<file path="src/rtl/dot_product_pkg.sv">
// -----------------------------------------------------------------------------
// dot_product_pkg
// Types and helpers shared by the dot-product accumulator and its adder tree.
//   dp_tag_t   : per-stage sideband {valid, first, last} carried down the pipe
//   TAG_IDLE   : empty-stage tag used at reset
//   tree_width : width of the exact sum of M products of two N-bit operands
// -----------------------------------------------------------------------------
package dot_product_pkg;

  typedef struct packed {
    logic valid;
    logic first;
    logic last;
  } dp_tag_t;

  localparam dp_tag_t TAG_IDLE = '{valid: 1'b0, first: 1'b0, last: 1'b0};

  function automatic int tree_width(input int n, input int m);
    return 2 * n + $clog2(m);
  endfunction

endpackage

</file>
<file path="src/rtl/dot_product_adder_tree.sv">
// -----------------------------------------------------------------------------
// dot_product_adder_tree
// Registered reduction of M lane products into one exact sum (pipeline P2).
// Ports:
//   i_clk, i_reset_n : clock, synchronous active-low reset
//   i_en             : global advance enable; the stage holds when low
//   i_prod           : M products, lane k at [k*2N +: 2N]
//   i_tag            : sideband of the incoming beat
//   o_sum            : registered sum, width tree_width(N, M)
//   o_tag            : registered sideband
// -----------------------------------------------------------------------------
module dot_product_adder_tree
  import dot_product_pkg::*;
#(
  parameter int N      = 8,
  parameter int M      = 4,
  parameter int SIGNED = 1,
  localparam int TW    = tree_width(N, M)
) (
  input  logic              i_clk,
  input  logic              i_reset_n,
  input  logic              i_en,
  input  logic [M*2*N-1:0]  i_prod,
  input  dp_tag_t           i_tag,
  output logic [TW-1:0]     o_sum,
  output dp_tag_t           o_tag
);

  localparam int PW = 2 * N;

  logic [TW-1:0] w_sum;
  logic [TW-1:0] r_sum;
  dp_tag_t       r_tag;

  // Sum all lanes at full width; each product is extended per the operand mode
  always_comb begin
    w_sum = {TW{1'b0}};
    for (int k = 0; k < M; k++) begin
      if (SIGNED != 32'sd0) begin
        w_sum = w_sum + TW'($signed(i_prod[k*PW +: PW]));
      end else begin
        w_sum = w_sum + TW'(i_prod[k*PW +: PW]);
      end
    end
  end

  // P2 register: advances only with the global enable
  always_ff @(posedge i_clk) begin
    if (!i_reset_n) begin
      r_sum <= {TW{1'b0}};
      r_tag <= TAG_IDLE;
    end else if (i_en) begin
      r_sum <= w_sum;
      r_tag <= i_tag;
    end
  end

  assign o_sum = r_sum;
  assign o_tag = r_tag;

endmodule

</file>
<file path="src/rtl/dot_product_mxn_acc.sv">
// -----------------------------------------------------------------------------
// dot_product_mxn_acc
// Streaming M-lane N-bit dot-product accumulator with saturating S-bit result.
// Pipeline: P0 input reg -> P1 products -> P2 adder tree -> P3 accumulator/out.
// Ports:
//   i_clk, i_reset_n  : clock, synchronous active-low reset
//   i_a, i_b          : M operands each, lane k at [k*N +: N]
//   i_first, i_last   : dot-product framing tags of the beat
//   i_valid / o_ready : input handshake (o_ready is the global advance enable)
//   o_sum, o_overflow : saturated result and sticky saturation flag
//   o_valid / i_ready : output handshake
// -----------------------------------------------------------------------------
module dot_product_mxn_acc
  import dot_product_pkg::*;
#(
  parameter int N      = 8,
  parameter int M      = 4,
  parameter int S      = 48,
  parameter int SIGNED = 1
) (
  input  logic          i_clk,
  input  logic          i_reset_n,
  input  logic [M*N-1:0] i_a,
  input  logic [M*N-1:0] i_b,
  input  logic          i_first,
  input  logic          i_last,
  input  logic          i_valid,
  output logic          o_ready,
  output logic [S-1:0]  o_sum,
  output logic          o_overflow,
  output logic          o_valid,
  input  logic          i_ready
);

  localparam int TW = tree_width(N, M);
  localparam int PW = 2 * N;
  localparam int SX = S + 1;
  localparam logic [S-1:0] SMAX = {1'b0, {(S-1){1'b1}}};
  localparam logic [S-1:0] SMIN = {1'b1, {(S-1){1'b0}}};
  localparam logic [S-1:0] UMAX = {S{1'b1}};

  if ((M < 1) || (S < tree_width(N, M))) begin : g_bad_params
    $error("dot_product_mxn_acc: need M >= 1 and S >= 2*N + $clog2(M)");
  end

  logic            w_en;
  logic [M*N-1:0]  r_p0_a;
  logic [M*N-1:0]  r_p0_b;
  dp_tag_t         r_p0_tag;
  logic [M*PW-1:0] w_prod;
  logic [M*PW-1:0] r_p1_prod;
  dp_tag_t         r_p1_tag;
  logic [TW-1:0]   w_p2_sum;
  dp_tag_t         w_p2_tag;
  logic [SX-1:0]   w_sum_ext;
  logic [SX-1:0]   w_acc_ext;
  logic [SX-1:0]   w_raw;
  logic [S-1:0]    w_acc_next;
  logic            w_sat;
  logic            w_ovf_next;
  logic [S-1:0]    r_acc;
  logic            r_ovf;
  logic [S-1:0]    r_out_sum;
  logic            r_out_ovf;
  logic            r_out_valid;

  // A result the consumer refuses freezes every stage, so nothing is lost
  assign w_en    = ~(r_out_valid & ~i_ready);
  assign o_ready = w_en;

  // P0 input register; a beat is accepted whenever the pipe advances
  always_ff @(posedge i_clk) begin
    if (!i_reset_n) begin
      r_p0_a   <= {(M*N){1'b0}};
      r_p0_b   <= {(M*N){1'b0}};
      r_p0_tag <= TAG_IDLE;
    end else if (w_en) begin
      r_p0_a   <= i_a;
      r_p0_b   <= i_b;
      r_p0_tag <= '{valid: i_valid, first: i_first, last: i_last};
    end
  end

  for (genvar k = 0; k < M; k++) begin : g_lane
    logic [N-1:0] w_a;
    logic [N-1:0] w_b;
    assign w_a = r_p0_a[k*N +: N];
    assign w_b = r_p0_b[k*N +: N];
    // Operands are widened to the product width first so the 2N-bit product is exact
    if (SIGNED != 32'sd0) begin : g_signed
      assign w_prod[k*PW +: PW] = PW'($signed(w_a)) * PW'($signed(w_b));
    end else begin : g_unsigned
      assign w_prod[k*PW +: PW] = PW'(w_a) * PW'(w_b);
    end
  end

  // P1 product register
  always_ff @(posedge i_clk) begin
    if (!i_reset_n) begin
      r_p1_prod <= {(M*PW){1'b0}};
      r_p1_tag  <= TAG_IDLE;
    end else if (w_en) begin
      r_p1_prod <= w_prod;
      r_p1_tag  <= r_p0_tag;
    end
  end

  dot_product_adder_tree #(
    .N      (N),
    .M      (M),
    .SIGNED (SIGNED)
  ) u_tree (
    .i_clk     (i_clk),
    .i_reset_n (i_reset_n),
    .i_en      (w_en),
    .i_prod    (r_p1_prod),
    .i_tag     (r_p1_tag),
    .o_sum     (w_p2_sum),
    .o_tag     (w_p2_tag)
  );

  // Next accumulator value: one guard bit above S detects the out-of-range sum
  always_comb begin
    w_sum_ext  = {SX{1'b0}};
    w_acc_ext  = {SX{1'b0}};
    w_raw      = {SX{1'b0}};
    w_acc_next = {S{1'b0}};
    w_sat      = 1'b0;
    w_ovf_next = 1'b0;
    if (SIGNED != 32'sd0) begin
      w_sum_ext = SX'($signed(w_p2_sum));
      w_acc_ext = SX'($signed(r_acc));
    end else begin
      w_sum_ext = SX'(w_p2_sum);
      w_acc_ext = SX'(r_acc);
    end
    if (w_p2_tag.first) begin
      w_raw = w_sum_ext;
    end else begin
      w_raw = w_acc_ext + w_sum_ext;
    end
    if (SIGNED != 32'sd0) begin
      // Signed overflow shows as the guard bit disagreeing with the S-bit sign
      if (w_raw[S] != w_raw[S-1]) begin
        w_sat = 1'b1;
        if (w_raw[S]) begin
          w_acc_next = SMIN;
        end else begin
          w_acc_next = SMAX;
        end
      end else begin
        w_acc_next = w_raw[S-1:0];
      end
    end else begin
      if (w_raw[S]) begin
        w_sat      = 1'b1;
        w_acc_next = UMAX;
      end else begin
        w_acc_next = w_raw[S-1:0];
      end
    end
    if (w_p2_tag.first) begin
      w_ovf_next = w_sat;
    end else begin
      w_ovf_next = r_ovf | w_sat;
    end
  end

  // P3 accumulator and output register; bubbles leave the accumulator alone
  always_ff @(posedge i_clk) begin
    if (!i_reset_n) begin
      r_acc       <= {S{1'b0}};
      r_ovf       <= 1'b0;
      r_out_sum   <= {S{1'b0}};
      r_out_ovf   <= 1'b0;
      r_out_valid <= 1'b0;
    end else if (w_en) begin
      if (w_p2_tag.valid) begin
        r_acc <= w_acc_next;
        r_ovf <= w_ovf_next;
      end
      // With w_en high any held result has just been taken, so valid follows the new beat
      if (w_p2_tag.valid && w_p2_tag.last) begin
        r_out_valid <= 1'b1;
        r_out_sum   <= w_acc_next;
        r_out_ovf   <= w_ovf_next;
      end else begin
        r_out_valid <= 1'b0;
      end
    end
  end

  assign o_sum      = r_out_sum;
  assign o_overflow = r_out_ovf;
  assign o_valid    = r_out_valid;

endmodule

</file>
<file path="config.mk">
export PLATFORM = ihp-sg13g2
export DESIGN_NAME = dot_product_mxn_acc
export DESIGN_NICKNAME = d
export VERILOG_FILES = /design/src/rtl/dot_product_pkg.sv /design/src/rtl/dot_product_adder_tree.sv /design/src/rtl/dot_product_mxn_acc.sv
export SDC_FILE = /design/constraint.sdc
export NUM_CORES = 1
export LEC_CHECK = 0
export BUFFER_PORTS_ARGS = -buffer_cell sg13g2_buf_2
export CORE_UTILIZATION = 55
export CTS_CLUSTER_DIAMETER = 40
export DETAILED_ROUTE_END_ITERATION = 10
export HOLD_SLACK_MARGIN = 0.12
export PLACE_DENSITY = 0.7
export SLEW_MARGIN = 20
export SYNTH_ARGS = -nofsm -noshare
export SYNTH_HDL_FRONTEND = slang
export SYNTH_SLANG_ARGS = --single-unit
</file>
<file path="constraint.sdc">
create_clock -name i_clk -period 4.6 [get_ports i_clk]
set_clock_uncertainty 0.05 [all_clocks]
set_input_delay 1.38 -clock i_clk [delete_from_list [all_inputs] [get_ports i_clk]]
set_output_delay 1.38 -clock i_clk [all_outputs]
set_load 0.1 [all_outputs]
</file>
==> metrics.md, run 1 <==
| Metric | Value |
|---|---|
| Leakage | `approximately 2500 nW` |
| Synth top area share | `around a quarter` |
| R2R Path Start | `u_tree.o_sum[0]$_SDFFE_PN0N_` |
| Crit. Startpoint | `u_tree.o_sum[0]$_SDFFE_PN0N_` |
| CP most frequent cell | `a221oi_1` |
| Synthesized area per cell | `roughly 12 sq um` |
| Top FF cell, synth | `dfrbpq_1` |
| Non-filler cells, final | `around 4500` |
| Hold Buf Count CTS | `0` |
| Die width | `between 300 and 400 um` |
| Worst Reg-to-Reg Cells | `21` |
| Chip Height | `between 300 and 400 um` |
| CP endpoint | `r_acc[5]$_SDFFE_PN0P_` |
| Multi-input logic area | `between 0.03 and 0.04 sq mm` |
| Most used routing layer | `Metal2` |
| Ant diodes | `0` |
| Post-Route WL | `around 96000 um` |
| GR Util Metal2 | `a little over a quarter` |
| RSZ-0062 raised after global routing | `false` |
| Pins over their fanout limit | `0` |
| Initial antenna violation count | `0` |
| Largest net degree at the start of global routing | `9` |
| Htree depth | `3` |
| GRT overflow | `0` |
| # clock sinks | `around 250` |
| Cts repair resizes | `0` |
| Fmax | `~240 MHz` |
| GRT Resource Usage Total | `between 10% and 20%` |
| Biggest area consumer among synthesized cells | `dfrbpq_1` |
| Worst-Skew Late Latency | `about 300 ps` |
| Vias in the first global route | `between 20000 and 30000` |
| Setup TNS | `0 ps` |
| Share of cells above drive strength 1 | `between 5 and 6%` |
| Final period util | `roughly 89%` |
| Setup crit end kind | `register` |
| Post-synth cell types | `35` |
| Metal3 usage | `17.18%` |
| Critical path startpoint category | `register` |
| Hold depth | `2` |
| MaxCap Viol Count | `0` |
| Via-to-Cell Ratio | `between 5 and 6` |
| Port bufs | `120` |
| Maximum VDD drop | `about 4.5 mV` |
| Critical path's slowest cell | `a221oi_1` |
| Seq cells post-synth | `254` |
| WP buf/inv | `2` |
| Mapped Cells | `4288` |
| Critical R2R Capture | `r_acc[5]$_SDFFE_PN0P_` |
| Top delay family on crit path | `compound AO/OA/AOI/OAI gates` |
| Slew HR | `78.89%` |
| Number of cells after detailed placement | `approximately 4400` |
| Critical path depth in cells | `21` |
| Power per cell area | `roughly 160 mW/mm^2` |
| Post-route cell area | `about 0.055 sq mm` |
| Num CTS Buffers | `65` |
| CP Cell Sequence | `and2_1, a221oi_1, o21ai_1, a221oi_1, o21ai_1, a21o_1, a21o_1, nand2_2, a221oi_1, nor3_2, a221oi_1, and4_1, nand2_1, o21ai_1, nor2b_1, or2_1, and2_1, buf_1, buf_1, a221oi_1, a21oi_1` |
| Maximum buffer depth of the clock tree | `3` |
| DR vias | `26800` |
| Filler cell count | `between 5000 and 6000` |
| # Post-CTS Setup Buffers | `0` |
| Initial Utilization | `a little under three fifths` |
| Taps Inserted | `0` |
| Post-DRT Antenna Nets | `0` |
| Slew Viols, Final | `0` |
| DR iter-0 viols | `~1500` |
| Per-cell routed wire length | `around 21 um` |
| Root buffer cell | `buf_16` |
| Hold WS | `~240 ps` |
| Most frequent cells in the layout | `nand2_1 (635), o21ai_1 (463), nor2_1 (428)` |
| Yosys warnings | `1` |
| Post-DP Area | `~0.05 sq mm` |
| Core footprint | `0.09174 sq mm` |
| Synth area leaders | `dfrbpq_1 (24%), xnor2_1 (12%), nand2_1 (9.1%), o21ai_1 (8.3%), a21oi_1 (6.6%)` |
| Share of the yosys chip area belonging to registers | `between 20% and 30%` |
| Final Hold Viols | `0` |
| CP peak stage delay | `roughly 460 ps` |
| Worst Hold Class | `register to register` |
| Worst-Margin Slew | `roughly 530 ps` |
| Die Area | `between 0.1 and 0.15 sq mm` |
| Most common library cell in the layout ignoring fill and taps | `nand2_1` |
| P&R area growth vs syn | `8.841%` |
| Outcome | `complete, no violations` |
| Critical Path Fanout Max | `8` |
| Drt pass-1 iters | `4` |
| Clock slew at reported path FFs | `roughly 20 ps` |
| Crit path required time | `4710 ps` |
| Final #Nets | `approximately 4600` |
| DP HPWL | `76090 um` |
| Arr. time, crit path | `between 4000 and 5000 ps` |
| Final GP Congestion | `0.4865` |
| Number of placement rows | `80` |
| Metal4 global-route usage | `0.02200%` |
| DRC Markers | `0` |
| Final core occ | `60.29%` |
| First-pass GRT wire length | `roughly 160000 um` |
| Io pins | `121` |
| Post-route minimum period | `around 4100 ps` |
| Synthesized cell area | `approximately 0.051 sq mm` |
| Sequential Area | `~0.012 sq mm` |
| TritonCTS clock tree | `done` |
| Critical path class | `register to register` |
| Setup violations, final | `0` |
| Reg2Reg Setup Slack | `roughly 500 ps` |
kinds of logic after synthesis:
logic type | count (synthesis) | share of synthesized area [%]
flip-flops | 254 | 24.49
buffers and inverters | 658 | 10.36
AND/OR/NAND/NOR | 1738 | 28.08
AO/OA/AOI/OAI | 1059 | 20.42
other | 1 | 0.01428
multiplexers | 18 | 0.6428
XOR/XNOR | 560 | 16.00
Yosys cell counts, types with 5 or more instances:
cell	n
nand2_1	635
o21ai_1	463
nor2_1	428
xnor2_1	426
buf_1	382
a21oi_1	370
dfrbpq_1	254
xor2_1	134
inv_1	123
nand2b_1	109
nand3_1	105
buf_2	95
nor3_1	92
a22oi_1	86
and2_1	85
a21o_1	81
or2_1	75
nor2b_1	64
a221oi_1	54
nand4_1	54
buf_4	45
nand3b_1	24
mux2_1	18
and3_1	16
nor4_1	16
or3_1	16
buf_8	13
or4_1	6
a21oi_2	5
worst reg2reg max path, stage by stage, from the launching register on:
cell,delay [ps]
dfrbpq_1,210
and2_1,150
a221oi_1,140
o21ai_1,160
a221oi_1,140
o21ai_1,130
a21o_1,180
a21o_1,190
nand2_2,90
a221oi_1,240
nor3_2,140
a221oi_1,460
and4_1,300
nand2_1,110
o21ai_1,60
nor2b_1,110
or2_1,170
and2_1,270
buf_1,220
buf_1,200
a221oi_1,130
a21oi_1,110
state kept, by name, indices dropped and copies added (netlist names), 3 cells and up:
signal and flops:
r_p1_prod 64, r_p0_b 32, r_acc 48, u_tree.o_sum 18, r_p1_tag 3, o_sum 48, u_tree.o_tag 3, r_p0_tag 3
r_p0_a 32
layer usage:
metal | wire length, um | vias to the layer above
Metal3 | 42380 | 467
Metal4 | 2331 | 4
Metal5 | 39 | -
Metal1 | - | 14470
Metal2 | 50860 | 11860
report_power, final:
group | switching, mW | internal, mW | total (mW)
combinational | 1.21 | 0.868 | 2.08
clock | 0.992 | 2.60 | 3.60
sequential | 0.176 | 3.23 | 3.40
final cells by class:
type | instances | share of cell area [%]
clock buffer | 87 | 6.702
clock inverter | 26 | 0.3937
sequential | 254 | 22.50
multi-input combinational | 3375 | 59.85
inverter | 123 | 1.211
tie | 254 | 3.333
timing repair buffer | 428 | 6.013
worst min path at each step:
stage,start,end
after global placement,r_p0_a[28]$_SDFFE_PN0N_,r_p0_a[28]$_SDFFE_PN0N_
after floorplan,r_p0_tag[0]$_SDFFE_PN0N_,r_p0_tag[0]$_SDFFE_PN0N_
final,r_p0_a[17]$_SDFFE_PN0N_,r_p0_a[17]$_SDFFE_PN0N_
after global routing,r_p0_a[17]$_SDFFE_PN0N_,r_p0_a[17]$_SDFFE_PN0N_
after detailed placement,r_p0_a[17]$_SDFFE_PN0N_,r_p0_a[17]$_SDFFE_PN0N_
after CTS,r_p0_a[17]$_SDFFE_PN0N_,r_p0_a[17]$_SDFFE_PN0N_
stage by stage:
stage | power [mW] | worst slack, ps
detailed placement | 5.471 | 625.9
global route | 9.460 | 168.8
CTS | 9.077 | 534.4
floorplan | 5.153 | 973.6
global placement | 5.437 | 797.5
finish | 9.075 | 512.1
Note: power is estimated with default switching activity, not from simulation.
==> inputs of run 2 (changes only) <==
==> constraint.sdc (replaced) <==
create_clock -name i_clk -period 4.6 [get_ports i_clk]
set_clock_uncertainty 0.05 [all_clocks]
set_input_delay 0.23 -clock i_clk [delete_from_list [all_inputs] [get_ports i_clk]]
set_output_delay 0.23 -clock i_clk [all_outputs]
set_load 0.1 [all_outputs]
==> metrics.md, run 2 (synthesized netlist as in run 1, its figures left out) <==
| Metric | Value |
|---|---|
| Outcome | `finished with violations` |
| Failing checks | `fanout limit` |
| Slew HR | `between 70% and 80%` |
| Post-DP Area | `between 0.05 and 0.06 sq mm` |
| Final #Nets | `4641` |
| Setup violations, final | `0` |
| Pins over their fanout limit | `1` |
| Drt pass-1 iters | `5` |
| Clock slew at reported path FFs | `roughly 20 ps` |
| Cell Int Power | `approximately 7 mW` |
| Initial antenna violation count | `0` |
| Max reg flops | `between 60 and 70` |
| Share of cells above drive strength 1 | `~5.2%` |
| Critical path startpoint category | `register` |
| TritonCTS clock tree | `done` |
| Gate power share | `a little under a quarter` |
| Top delay family on crit path | `compound AO/OA/AOI/OAI gates` |
| Hold WS | `229.0 ps` |
| Pre-CTS WS | `between 600 and 700 ps` |
| GRT overflow | `0` |
| Leakage | `between 2000 and 2500 nW` |
| DR WL Metal4 | `2757 um` |
| WL Metal3 | `~42000 um` |
| Root buffer cell | `buf_16` |
| Critical path's slowest cell | `nor4_1` |
| GRT Resource Usage Total | `roughly a tenth` |
| Reg power frac | `between 30% and 40%` |
| Largest Register | `r_p1_prod` |
| Core footprint | `0.09174 sq mm` |
| Most common library cell in the layout ignoring fill and taps | `nand2_1` |
| Power Total | `between 9 and 10 mW` |
| WP buf/inv | `1` |
| DRC Markers | `0` |
| MaxCap Viol Count | `0` |
| Fmax | `approximately 250 MHz` |
| Via-to-Cell Ratio | `roughly 6` |
| Post-route cell area | `0.05663 sq mm` |
| Post-DRT Antenna Nets | `0` |
| DP HPWL | `approximately 75000 um` |
| # clock sinks | `254` |
| Maximum buffer depth of the clock tree | `3` |
| Htree depth | `4` |
| Power per cell area | `~160 mW/mm^2` |
| Setup crit end kind | `register` |
| Clock share of power | `40.9%` |
| Final period util | `roughly 87%` |
| Critical Path Fanout Max | `8` |
| # Post-CTS Setup Buffers | `0` |
| Per-cell routed wire length | `between 20 and 25 um` |
| Setup TNS | `0 ps` |
| Non-filler cells, final | `4611` |
| P_sw | `~2.4 mW` |
| DR vias | `roughly 27000` |
| Final Hold Viols | `0` |
| Arr. time, crit path | `approximately 4200 ps` |
| DR iter-0 viols | `between 1500 and 2000` |
| RSZ-0062 raised after global routing | `false` |
| Post-route minimum period | `4010 ps` |
| Die Area | `around 0.11 sq mm` |
| Worst-Margin Slew | `roughly 580 ps` |
| Critical path class | `register to register` |
| Post-Route WL | `about 95000 um` |
| CP most frequent cell | `a221oi_1` |
| Num CTS Buffers | `74` |
| Slew Viols, Final | `0` |
| Number of cells after detailed placement | `4426` |
| Final core occ | `between 60% and 70%` |
| Metal2 Routed Length | `roughly 50000 um` |
| Taps Inserted | `0` |
| Port bufs | `120` |
| Switching Fraction | `about 26%` |
| Io pins | `~120` |
| Final worst slack | `590.3 ps` |
| Chip Height | `around 340 um` |
| Maximum VDD drop | `6.454 mV` |
| Crit path required time | `approximately 4800 ps` |
| Vias in the first global route | `between 20000 and 30000` |
| P&R area growth vs syn | `11.45%` |
| Hold Buf Count CTS | `~70` |
| Number of placement rows | `80` |
| Worst Hold Class | `register to register` |
| CP peak stage delay | `500 ps` |
| Largest net degree at the start of global routing | `17` |
| CP Cell Sequence | `and2_1, a221oi_1, o21ai_1, a221oi_1, o21ai_1, a21o_1, a21o_1, nand2_2, a221oi_1, nor3_2, a221oi_1, and4_1, nand2_1, nor4_1, a21oi_1, buf_1, o21ai_1, nor2_1, nor2_1` |
| Ant diodes | `0` |
| Worst-Skew Late Latency | `around 330 ps` |
| Die width | `approximately 340 um` |
| Final GP Congestion | `0.4871` |
| Initial Utilization | `55.39%` |
| First-pass GRT wire length | `between 150000 and 200000 um` |
| Cts repair resizes | `0` |
| Most frequent cells in the layout | `nand2_1 (635), o21ai_1 (463), nor2_1 (428)` |
-- run 2: changes by cell type in the layout (fill, tap and decap cells not counted) --
cell           delta
inv_1             +4
inv_2             +1
buf_2             -1
inv_4             -8
buf_8             -2
dlygate4sd3_1    +69
buf_1             -7
buf_16            +8
-- run 2: path summary, 6_finish.rpt --
check	depth (start not counted)	slack [ps]	startpoint	to
max	19	590	u_tree.o_sum[0]$_SDFFE_PN0N_	o_sum[44]$_SDFFE_PN0P_
min	2	230	r_p1_tag[2]$_SDFFE_PN0N_	u_tree.o_tag[2]$_SDFFE_PN0N_
max reg2reg	19	590	u_tree.o_sum[0]$_SDFFE_PN0N_	o_sum[44]$_SDFFE_PN0P_
min reg2reg	2	230	r_p1_tag[2]$_SDFFE_PN0N_	u_tree.o_tag[2]$_SDFFE_PN0N_
-- run 2: layout make-up --
| cell class | count | area, sq um |
|---|---|---|
| fill | 5125 | 35110 |
| multi-input combinational | 3375 | 33100 |
| sequential | 254 | 12440 |
| timing repair buffer | 489 | 4393 |
| clock buffer | 93 | 4023 |
| tie | 254 | 1843 |
| inverter | 123 | 669.5 |
| clock inverter | 23 | 159.7 |
-- run 2: layer usage --
metal / vias to the layer above / part of all wire [%] / GRT usage (%)
Metal5: - / 0.043 / 0
Metal4: 2 / 2.9 / 0.1943
Metal1: 14610 / - / -
Metal3: 504 / 44 / 17.10
Metal2: 11900 / 53 / 26.39
-- run 2: worst reg2reg max path, stage by stage, from the launching register on --
cell and delay (ps):
dfrbpq_1 220, and2_1 150, a221oi_1 130, o21ai_1 150
a221oi_1 140, o21ai_1 120, a21o_1 180, a21o_1 190
nand2_2 80, a221oi_1 190, nor3_2 130, a221oi_1 440
and4_1 300, nand2_1 110, nor4_1 500, a21oi_1 350
buf_1 220, o21ai_1 90, nor2_1 70, nor2_1 70
-- run 2: power by group through the flow --
stage / Sequential, mW / Clock [mW] / Combinational [mW]
CTS: 3.40 / 3.84 / 2.09
floorplan: 3.28 / 0 / 1.88
finish: 3.40 / 3.82 / 2.11
detailed placement: 3.42 / 0 / 2.05
global route: 3.43 / 3.96 / 2.36
global placement: 3.42 / 0 / 2.02
==> inputs of run 3 (changes only) <==
--- a/config.mk
+++ b/config.mk
@@ -10,8 +10,9 @@
 export CTS_CLUSTER_DIAMETER = 40
 export DETAILED_ROUTE_END_ITERATION = 10
 export HOLD_SLACK_MARGIN = 0.12
-export PLACE_DENSITY = 0.7
+export PLACE_DENSITY = 0.69
 export SLEW_MARGIN = 20
 export SYNTH_ARGS = -nofsm -noshare
 export SYNTH_HDL_FRONTEND = slang
+export SYNTH_HIERARCHICAL = 1
 export SYNTH_SLANG_ARGS = --single-unit
==> metrics.md, run 3 <==
| Metric | Value |
|---|---|
| RSZ-0062 raised after global routing | `false` |
| DRC Markers | `0` |
| Initial antenna violation count | `0` |
| Final core occ | `61.81%` |
| Cell Int Power | `between 6 and 7 mW` |
| Setup violations, final | `0` |
| # Post-CTS Setup Buffers | `0` |
| Die width | `343.8 um` |
| Slew Viols, Final | `0` |
| Ant diodes | `0` |
| Post-Route WL | `between 100000 and 150000 um` |
| Top-count cell post-synth | `nand2_1` |
| Slew HR | `between 80% and 90%` |
| Outcome | `complete, no violations` |
| Clock share of power | `a little under two fifths` |
| Gate power share | `between 20 and 30%` |
| Root buffer cell | `buf_16` |
| Maximum VDD drop | `4.518 mV` |
| Largest Register | `r_p1_prod` |
| Final period util | `between 70% and 80%` |
| Vias in the first global route | `between 20000 and 30000` |
| Initial Utilization | `between 50% and 60%` |
| Core footprint | `approximately 0.094 sq mm` |
| Share of the yosys chip area belonging to registers | `between 20% and 30%` |
| Synth area leaders | `dfrbpq_1 (24%), xnor2_1 (11%), nand2_1 (9.8%), o21ai_1 (8.1%), a21oi_1 (6.2%)` |
| Chip Height | `approximately 340 um` |
| Post-route minimum period | `3542 ps` |
| Synth top area share | `23.72%` |
| Fmax | `around 280 MHz` |
| Critical path's slowest cell | `a221oi_1` |
| P_sw | `between 2 and 2.5 mW` |
| P&R area growth vs syn | `11.18%` |
| Mapped Cells | `4423` |
| Power per cell area | `approximately 160 mW/mm^2` |
| Worst-Skew Late Latency | `a little under 300 ps` |
| Htree depth | `3` |
| # clock sinks | `between 200 and 300` |
| Hold depth | `2` |
| Die Area | `~0.12 sq mm` |
| Share of cells above drive strength 1 | `between 5 and 6%` |
| Worst Reg-to-Reg Cells | `18` |
| Num CTS Buffers | `between 60 and 70` |
| Pre-CTS WS | `about 1100 ps` |
| Top FF cell, synth | `dfrbpq_1` |
| Biggest area consumer among synthesized cells | `dfrbpq_1` |
| Clock slew at reported path FFs | `roughly 20 ps` |
| DR vias | `28520` |
| Io pins | `around 120` |
| Seq cells post-synth | `between 200 and 300` |
| Largest net degree at the start of global routing | `9` |
| GRT Resource Usage Total | `between 10 and 15%` |
| Critical Path Fanout Max | `8` |
| Final worst slack | `about 1100 ps` |
| Reg2Reg Setup Slack | `1060 ps` |
| Final #Nets | `a little under 5000` |
| Per-cell routed wire length | `20.99 um` |
| TritonCTS clock tree | `done` |
| Pins over their fanout limit | `0` |
| CP most frequent cell | `a221oi_1` |
| Yosys warnings | `4` |
| Most frequent cells in the layout | `nand2_1 (708), o21ai_1 (468), xnor2_1 (408)` |
| CP Cell Sequence | `buf_1, buf_1, nand2_1, or2_1, a221oi_1, a21oi_1, o21ai_1, nand3_1, a221oi_1, nand4_1, a221oi_1, a21oi_2, or2_1, a221oi_1, a22oi_1, o21ai_1, xor2_1, o21ai_1` |
| Reg power frac | `between 30% and 40%` |
| Number of placement rows | `81` |
| Port bufs | `120` |
| Crit path required time | `between 4000 and 5000 ps` |
| Power Total | `between 9 and 10 mW` |
| Via-to-Cell Ratio | `~6` |
| Cts repair resizes | `0` |
| Leakage | `roughly 2500 nW` |
| Filler cell count | `~5300` |
| GRT overflow | `0` |
| Critical path startpoint category | `register` |
| DR iter-0 viols | `roughly 1500` |
| Worst Hold Class | `register to register` |
| Max reg flops | `64` |
| Critical path class | `register to register` |
| Synthesized cell area | `about 0.052 sq mm` |
| Drt pass-1 iters | `5` |
| Setup crit end kind | `register` |
| Worst-Margin Slew | `379.7 ps` |
| Taps Inserted | `0` |
| Synth top cells by count | `nand2_1 (708), o21ai_1 (468), xnor2_1 (408)` |
| Arr. time, crit path | `3660 ps` |
| Final Hold Viols | `0` |
| Synthesized area per cell | `around 12 sq um` |
| CP peak stage delay | `~300 ps` |
| Final GP Congestion | `between 0.4 and 0.5` |
| Most common library cell in the layout ignoring fill and taps | `nand2_1` |
| First-pass GRT wire length | `approximately 170000 um` |
| Post-synth cell types | `42` |
| DP HPWL | `~80000 um` |
| Post-DRT Antenna Nets | `0` |
| Maximum buffer depth of the clock tree | `3` |
| MaxCap Viol Count | `0` |
| Switching Fraction | `between 20% and 30%` |
| Setup TNS | `0 ps` |
==> run 3: routing by layer <==
layer | track usage [%] | wire length, um | share of wire (%)
Metal2 | 26.98 | 53630 | 53
Metal3 | 17.66 | 44190 | 44
Metal4 | 0.1784 | 3125 | 3.1
Metal5 | 0 | 18 | 0.018
==> run 3: kinds of logic after synthesis <==
family                    Yosys count  share of synthesized area (%)
xor gates and xnor gates          544                          15.05
muxes                              15                         0.7092
other                               2                        0.02767
DFF                               254                          23.72
AOI/OAI and AO/OA                1076                          20.12
buffers and inverters             604                          9.413
and+or+nand+nor                  1928                          30.95
==> run 3: metrics by stage <==
step	hold WS, ps	area, sq um	instances
global placement	222.4	53420	4632
detailed placement	225.3	53420	4632
global route	238.2	58320	4810
floorplan	216.7	54280	4675
finish	226.2	58320	4810
CTS	207.7	58320	4810
==> run 3: layout make-up <==
class                           instances  area (sq um)  share of cell area [%]
Timing Repair Buffer                  506          4500                   7.716
Sequential cell                       254         12440                   21.34
Inverter                              122         665.9                   1.142
Clock buffer                           87          3620                   6.207
Tie cell                              254          1843                   3.161
Clock inverter                         24         186.9                  0.3205
Multi-Input combinational cell       3563         35060                   60.12
==> run 3: what timing repair did <==
item | in CTS | in global routing
hold endpoints to repair | 67 | 0
setup endpoints to repair | 0 | 0
hold buffers | 67 | 0
==> run 3: worst paths after layout <==
path	start	endpoint
hold / removal	o_sum[23]$_SDFFE_PN0P_	o_sum[23]$_SDFFE_PN0P_
setup reg to reg	r_p0_b[18]$_SDFFE_PN0N_	r_p1_prod[46]$_SDFFE_PN0N_
hold reg to reg	o_sum[23]$_SDFFE_PN0P_	o_sum[23]$_SDFFE_PN0P_
setup / recovery	r_p0_b[18]$_SDFFE_PN0N_	r_p1_prod[46]$_SDFFE_PN0N_
==> run 3: power by group through the flow <==
stage	clock network, mW	logic [mW]	registers [mW]
after floorplan	0	1.96	3.31
after global placement	0	2.20	3.41
after detailed placement	0	2.22	3.42
after CTS	3.52	2.27	3.40
after global routing	3.62	2.56	3.42
final	3.50	2.29	3.40
==> run 3: worst max-delay path: cells and delay by family, from the launching register on <==
family                    cells  cell delay, ps
AOI/OAI and AO/OA            10            1780
xor gates and xnor gates      1             130
buffers and inverters         2             370
DFF                           1             170
and+or+nand+nor               5             910
